==> config.mk <==
export PLATFORM = asap7
export DESIGN_NAME = fetch_unit
export DESIGN_NICKNAME = d
export VERILOG_FILES = /design/src/rtl/fetch_unit.sv
export SDC_FILE = /design/constraint.sdc
export NUM_CORES = 1
export LEC_CHECK = 0
export BUFFER_PORTS_ARGS = -buffer_cell BUFx2_ASAP7_75t_R
export CAP_MARGIN = 10
export CELL_PAD_IN_SITES_DETAIL_PLACEMENT = 0
export CELL_PAD_IN_SITES_GLOBAL_PLACEMENT = 1
export CORE_ASPECT_RATIO = 0.6
export CORE_MARGIN = 1
export CORE_UTILIZATION = 39
export CORNER = BC
export CTS_BUF_LIST = BUFx2_ASAP7_75t_R
export CTS_CLUSTER_SIZE = 30
export DETAILED_ROUTE_END_ITERATION = 8
export PLACE_DENSITY_LB_ADDON = 0.12
export SLEW_MARGIN = 20
export SYNTH_ARGS = -nofsm -noshare
export SYNTH_HDL_FRONTEND = slang
export SYNTH_SLANG_ARGS = --single-unit
==> constraint.sdc <==
# times in ps, capacitances in fF
create_clock -name clk -period 370 [get_ports clk]
set_input_delay 55.5 -clock clk [delete_from_list [all_inputs] [get_ports clk]]
set_output_delay 55.5 -clock clk [all_outputs]
set_load 2 [all_outputs]
==> src/rtl/fetch_unit.sv <==
// Instruction fetch unit: requests one instruction at a time from instruction
// memory, holds it until downstream consumes it, then advances pc.
module fetch_unit #(
    parameter logic [31:0] RESET_PC = 32'h0000_0000
) (
    input  logic        clk,
    input  logic        rst,
    output logic        imem_req,
    output logic [31:0] imem_addr,
    input  logic        imem_ready,
    input  logic [31:0] imem_rdata,
    input  logic        stall,
    input  logic        branch,
    input  logic        pcsrc,
    input  logic [31:0] branch_offset,
    output logic [31:0] instr,
    output logic [5:0]  opcode,
    output logic        instr_valid,
    output logic [31:0] pc,
    output logic [31:0] pc_plus4,
    output logic [15:0] retired
);

    typedef enum logic [1:0] {
        IDLE,
        FETCH,
        VALID
    } state_t;

    state_t      state_q;
    logic        imem_req_q;
    logic        instr_valid_q;
    logic [31:0] pc_q;
    logic [31:0] pc_d;
    logic [31:0] instr_q;
    logic [15:0] retired_q;
    logic [15:0] retired_d;
    logic [31:0] jump_target;
    logic [31:0] branch_target;
    logic [31:0] next_pc;

    assign pc_plus4      = pc_q + 32'd4;
    assign jump_target   = {pc_plus4[31:28], instr_q[25:0], 2'b00};
    assign branch_target = pc_plus4 + (branch_offset << 2);

    // Jump outranks branch when the control unit raises both.
    always_comb begin
        next_pc = pc_plus4;
        if (pcsrc) begin
            next_pc = jump_target;
        end else if (branch) begin
            next_pc = branch_target;
        end
    end

    assign pc_d      = next_pc & ~32'd3;
    assign retired_d = retired_q + 16'd1;

    // NOTE: sequential state uses non-blocking assignments so every register
    // samples the pre-edge values, independent of statement order.
    always_ff @(posedge clk) begin
        if (rst) begin
            state_q       <= IDLE;
            imem_req_q    <= 1'b0;
            instr_valid_q <= 1'b0;
            pc_q          <= RESET_PC & ~32'd3;
            instr_q       <= 32'd0;
            retired_q     <= 16'd0;
        end else begin
            case (state_q)
                IDLE: begin
                    state_q    <= FETCH;
                    imem_req_q <= 1'b1;
                end
                FETCH: begin
                    if (imem_ready) begin
                        state_q       <= VALID;
                        imem_req_q    <= 1'b0;
                        instr_valid_q <= 1'b1;
                        instr_q       <= imem_rdata;
                    end
                end
                VALID: begin
                    if (!stall) begin
                        state_q       <= FETCH;
                        imem_req_q    <= 1'b1;
                        instr_valid_q <= 1'b0;
                        pc_q          <= pc_d;
                        retired_q     <= retired_d;
                    end
                end
                default: begin
                    state_q       <= IDLE;
                    imem_req_q    <= 1'b0;
                    instr_valid_q <= 1'b0;
                end
            endcase
        end
    end

    assign imem_req    = imem_req_q;
    assign imem_addr   = pc_q;
    assign instr       = instr_q;
    assign opcode      = instr_q[31:26];
    assign instr_valid = instr_valid_q;
    assign pc          = pc_q;
    assign retired     = retired_q;

endmodule

==> results of run 1 <==
## critical path: stages, from the launching register on
cell      delay (ps)
DFFHQNx1          51
OR5x1             38
OR4x1             27
BUFx6f            17
BUFx3             22
OR2x2             21
XNOR2x2           23
OA211x2           31
OR4x1             27
AO21x1            16
OA33x2            24
OA211x2           29
XNOR2x1            9
OA21x2            16
## final cells by class
type,count,area [sq um],area share
multi-input cells,741,81.8,0.589
flip-flops and latches,81,23.6,0.170
repair buffers,290,22.7,0.163
inverters,140,6.18,0.0445
well taps,100,2.92,0.0210
clock inverters,7,0.860,0.00619
clock buffers,9,0.656,0.00472
tie cells,6,0.262,0.00189
## cell usage in the layout (no fill, tap or decap), types with 10 or more instances in the layout
master,count
AND3x1,41
BUFx3,71
BUFx2,222
AND2x2,54
OA211x2,73
AO221x1,11
XNOR2x2,61
AO21x1,71
OA21x2,24
NAND2x1,82
OAI21x1,30
NOR2x1,27
OR2x2,34
OR4x1,29
AND4x1,16
MAJx2,16
OR3x1,61
NAND3x1,10
XOR2x2,12
INVx1,137
DFFHQNx1,81
AOI211x1,14
## what timing repair did
action,in CTS,in global routing
endpoints found under the setup margin,0,16
hold buffers,0,0
setup buffers,0,10
gates resized for setup,0,5
## layer usage
layer	track usage	part of all wire	vias up
M7	0	0	-
M2	0.275	0.45	5635
M6	0	0	0
M4	0.0361	0.088	181
M1	-	-	4047
M5	0.0305	0.050	0
M3	0.182	0.41	634
## synthesized netlist by cell type (2+ instances only)
library cell	n	area [sq um]
OR4x1	29	2.96
AO22x1	5	0.656
OR5x1	5	0.583
AO32x1	9	1.05
XOR2x2	12	1.92
AND2x2	54	4.72
AND4x1	17	1.74
AND5x1	3	0.350
INVx2	3	0.175
DFFHQNx1	81	23.6
NAND3x1	10	1.60
OA21x2	24	2.45
OR3x1	62	5.42
AO21x1	71	6.21
BUFx3	6	0.525
AND3x1	42	3.67
NOR3x1	9	1.44
OA31x2	2	0.437
XNOR2x2	61	9.78
OA211x2	73	8.51
BUFx6f	3	0.437
AOI211x1	14	2.45
OA33x2	3	0.437
INVx1	137	5.99
NAND2x1	82	7.17
NOR2x1	28	2.45
AOI21x1	9	1.05
OAI21x1	30	3.50
OA22x2	4	0.583
OAI22x1	2	0.292
AO221x1	11	1.60
BUFx2	99	7.22
MAJx2	16	2.10
FAx1	2	0.408
OR2x2	34	2.97
AOI22x1	2	0.292
AOI221x1	4	0.816
AO211x2	3	0.700
## where the power goes
group / total [W] / switching (W) / internal [W]
combinational: 0.000263 / 0.000132 / 0.000131
clock: 0.000190 / 0.000142 / 0.0000482
sequential: 0.000361 / 0.0000135 / 0.000348
total: 0.000815 / 0.000288 / 0.000527
## cell families (layout without fill, tap and decap cells)
| kind of cell | after synthesis | in the layout | synth area share |
|---|---|---|---|
| xor+xnor | 74 | 74 | 0.0990 |
| compound gates | 269 | 269 | 0.263 |
| buf+inv | 249 | 446 | 0.122 |
| fa+ha+maj | 18 | 18 | 0.0209 |
| flops | 81 | 81 | 0.197 |
| other cells | 1 | 6 | 0.000364 |
| simple gates | 380 | 380 | 0.298 |
## sequential cells by signal, summed over array words and instances (netlist names)
register     count
retired         16
state_q          2
imem_addr       30
instr_valid      1
instr           32
## worst paths after layout
check                                               start                    endpoint  slack [ps]  depth (start not counted)
worst min register to register   instr_valid$_SDFFE_PP0P_    instr_valid$_SDFFE_PP0P_          47                          2
worst max register to register  imem_addr[3]$_SDFFE_PP0P_  imem_addr[31]$_SDFFE_PP0P_         0.3                         13
worst max-delay path            imem_addr[3]$_SDFFE_PP0P_  imem_addr[31]$_SDFFE_PP0P_         0.3                         13
worst min-delay path                        imem_rdata[6]       instr[6]$_SDFFE_PP0P_          18                          2
## metrics by stage
step,utilization,instance area [sq um],worst slack (ps),cells
floorplan,-,120,-12.9,1077
global placement,0.448,136,5.45,1348
detailed placement,0.448,136,4.00,1348
CTS,0.453,138,1.19,1364
global route,0.456,139,-10.1,1374
finish,0.456,139,0.281,1374
==> results.ini, run 1 <==
[status]
status = finished, final reports clean

[finish]
drive_gt1_frac = 0.476
layout.nets = 1341
areaGrowthSynthToFinish_pct = 15.9
num_antenna_cells = 0
fillerInstances = 1712

[cts]
path_clk_slew_ps = 36
cts_tree = built
htreeDepth = 3
cts_sinks = 81
cts_buffers = 9
cts-root-buf = BUFx2
clock_path_buffers = 2
clk_latency_ps = 55

[worst_hold_path]
hp-class = in -> reg

[sta]
grt_setup_unrepaired = yes
clock_skew_ps = 5.35
tightestPinTransition_ps = 175
finalSetupViolCount = 0
holdWs_ps = 17.9
period_minus_slack_ps = 370
fmax_mhz = 2700
hold_viol_final = 0
fin_tns_setup_ps = 0
drv_slew = 0
relSlewSlack = 0.452
layout_worst_path_cycle_share = 0.999

[drt]
drt-m2-wl_um = 1550
wl_m4_um = 305
avgViaCountPerCell = 7.64
wl_per_cell_um = 2.52
drtIter0Drc = 236
wl_m3_um = 1430
vias = 10500
wirelength_um = 3460
dr.pass1.iters = 4
drcViolationCount = 0
ant_nets = 0

[die]
io_pins = 222
coreArea_sq_um = 305
die_h_um = 15.6
rows = 50
start_util = 0.394
die-width_um = 24.6
die_area_sq_um = 384

[global_route]
grt_overflow = 0
grt_start_max_net_pins = 67
grt_pass1_wl_um = 5170
grt_pass1_vias = 9419
grt_usage = 0.107

[power]
power_density_nw_per_um2 = 5860
p_leak_nw = 102
ir_worst_vdd_mv = 2.03
totalPowerFinal_w = 0.000815

[logic_synthesis]
ys_warn_count = 1
syn_avg_cell_area_sq_um = 0.112
syn_inst = 1072
synthFlopType = DFFHQNx1
ys_seq_area_frac = 0.197
yosysUniqueCellTypes = 49
async_flop_share = 0
ys_ff_latch = 81
syn_area_sq_um = 120

[worst_setup_path]
startpoint_type = flop
criticalPathCategory = reg -> reg
end_kind = flop
cp.required_ps = 415
cp.arrival_ps = 415
critical_path.max_fanout = 8

[run]
cap_violations = 0

[placed_design]
dp_hpwl_um = 2760
gp_congestion = 0.575
io_buffers = 213

No activity file was read; power rests on OpenSTA's default activity.
==> inputs of run 2 (changes only) <==
- PLACE_DENSITY_LB_ADDON: 0.12 -> 0.2
==> results.ini, run 2 (synthesized netlist as in run 1, its figures left out) <==
[status]
status = finished with violations
violations = negative setup slack

[worst_setup_path]
cp_slowest_stage_delay_ps = 53
end_kind = flop
cpMostUsedCell = AO21x1
r2r_end = imem_addr[24]$_SDFFE_PP0P_
cp.arrival_ps = 417
slowest_stage = DFFHQNx2
cp.required_ps = 415
reg2regPathDepth = 12
rrSetupSlack_ps = -1
criticalPathCategory = reg -> reg
path_cells = OR5x1 -> OR4x1 -> BUFx5 -> XNOR2x2 -> XNOR2x2 -> OR2x2 -> AO21x1 -> OA21x2 -> OA211x2 -> AO21x1 -> XOR2x2 -> AO21x1
worst-path-buf-inv = 1
startpoint_type = flop
rr_startpoint = imem_addr[2]$_SDFFE_PP0P_
cpLargestDelayFamily = compound AO/OA/AOI/OAI gates
critical_path.max_fanout = 14

[die]
io_pins = 222
rows = 50
die-width_um = 24.6
die_h_um = 15.6
start_util = 0.394
coreArea_sq_um = 305
die_area_sq_um = 384

[global_route]
m3_usage = 0.184
use_m4 = 0.0350
grt_overflow = 0
grt_start_max_net_pins = 41
grt_pass1_vias = 9466
grt_usage = 0.106
busiest_layer = M2
grt_pass1_wl_um = 5130
gr-usage-m2 = 0.270

[drt]
dr.pass1.iters = 4
drcViolationCount = 0
avgViaCountPerCell = 7.80
wirelength_um = 3450
vias = 10700
ant_nets = 0
wl_per_cell_um = 2.52
drtIter0Drc = 257

[worst_hold_path]
whs_path_depth = 2
min_to = instr[7]$_SDFFE_PP0P_
min_from = imem_rdata[7]
hp-class = in -> reg

[power]
power_density_nw_per_um2 = 5920
totalPowerFinal_w = 0.000825
ir_worst_vdd_mv = 1.96
p_leak_nw = 102

[sta]
drv_slew = 0
finalSetupViolCount = 3
tightestPinTransition_ps = 146
hold_viol_final = 0
fin_ws_ps = -1.10
relSlewSlack = 0.542
layout_worst_path_cycle_share = 1.00
fmax_mhz = 2690
clock_skew_ps = 6.17
period_minus_slack_ps = 371
grt_setup_unrepaired = yes

[cts]
cts_sinks = 81
cts_tree = built
path_clk_slew_ps = 38
clock_path_buffers = 2
htreeDepth = 3
cts_buffers = 9
clk_latency_ps = 56
cts-root-buf = BUFx2

[finish]
fillerInstances = 1708
largest_reg_flops = 32
layout_commonest_cell = BUFx2
areaGrowthSynthToFinish_pct = 16.1
num_antenna_cells = 0
drive_gt1_frac = 0.478
layout.nets = 1337
final_cell_mix = 220 x BUFx2, 137 x INVx1, 82 x NAND2x1, 80 x DFFHQNx1, 73 x OA211x2

[placed_design]
gp_congestion = 0.581
io_buffers = 213
dp_hpwl_um = 2770
post-place-ws_ps = -2.66

[run]
cap_violations = 0

-- run 2: metrics by stage --
step                      utilization  TNS [ps]  hold slack (ps)  std cells  cell area (sq um)
after CTS                       0.453         0             13.0       1362                138
final                           0.457     -2.43             16.0       1370                139
after detailed placement        0.447     -4.70             46.2       1344                136
after floorplan                     -     -16.9             44.2       1077                120
after global routing            0.457     -61.8             8.51       1370                139
after global placement          0.447     -3.59             47.3       1344                136
-- run 2: what timing repair did --
| action | 4_1_cts | 5_1_grt |
|---|---|---|
| hold endpoints to repair | 0 | 0 |
| gates resized for setup | 1 | 17 |
| endpoints found under the setup margin | 6 | 16 |
| hold buffers | 0 | 0 |
| pin swaps | 2 | 5 |
| setup buffers | 2 | 8 |
-- run 2: worst max path at each step --
stage                                         start                         end  slack, ps  depth (start not counted)
after global routing      imem_addr[2]$_SDFFE_PP0P_  imem_addr[31]$_SDFFE_PP0P_        -11                         13
after detailed placement  imem_addr[2]$_SDFFE_PP0P_  imem_addr[31]$_SDFFE_PP0P_         -3                         12
after floorplan           imem_addr[2]$_SDFFE_PP0P_  imem_addr[31]$_SDFFE_PP0P_        -13                         15
after global placement    imem_addr[2]$_SDFFE_PP0P_  imem_addr[31]$_SDFFE_PP0P_         -2                         12
after CTS                 imem_addr[2]$_SDFFE_PP0P_  imem_addr[31]$_SDFFE_PP0P_          2                         12
final                     imem_addr[2]$_SDFFE_PP0P_  imem_addr[24]$_SDFFE_PP0P_         -1                         12
-- run 2: worst reg2reg max path, stage delays in order (launching register included) --
cell	delay, ps
DFFHQNx2	53
OR5x1	38
OR4x1	31
BUFx5	26
XNOR2x2	36
XNOR2x2	31
OR2x2	20
AO21x1	16
OA21x2	24
OA211x2	29
AO21x1	17
XOR2x2	26
AO21x1	14
-- run 2: layout make-up --
cell class              count  area [sq um]  area share
repair buffers            286          22.7       0.163
clock inverters             7         0.962     0.00691
well taps                 100          2.92      0.0209
tie cells                   6         0.262     0.00188
flip-flops and latches     81          23.6       0.170
inverters                 140          6.20      0.0445
clock buffers               9         0.656     0.00471
multi-input cells         741          82.0       0.589
-- run 2: metal layers --
| layer | wire length (um) | share of wire |
|---|---|---|
| M2 | 1520 | 0.44 |
| M5 | 163 | 0.047 |
| M4 | 320 | 0.093 |
| M7 | 0 | 0 |
| M6 | 0 | 0 |
| M3 | 1450 | 0.42 |
-- run 2: report_power, final --
group	total, W	internal (W)	leakage (nW)	switching, W
registers	0.000362	0.000348	13.3	0.0000138
clock network	0.000201	0.0000521	1.01	0.000149
logic	0.000262	0.000129	88.0	0.000133
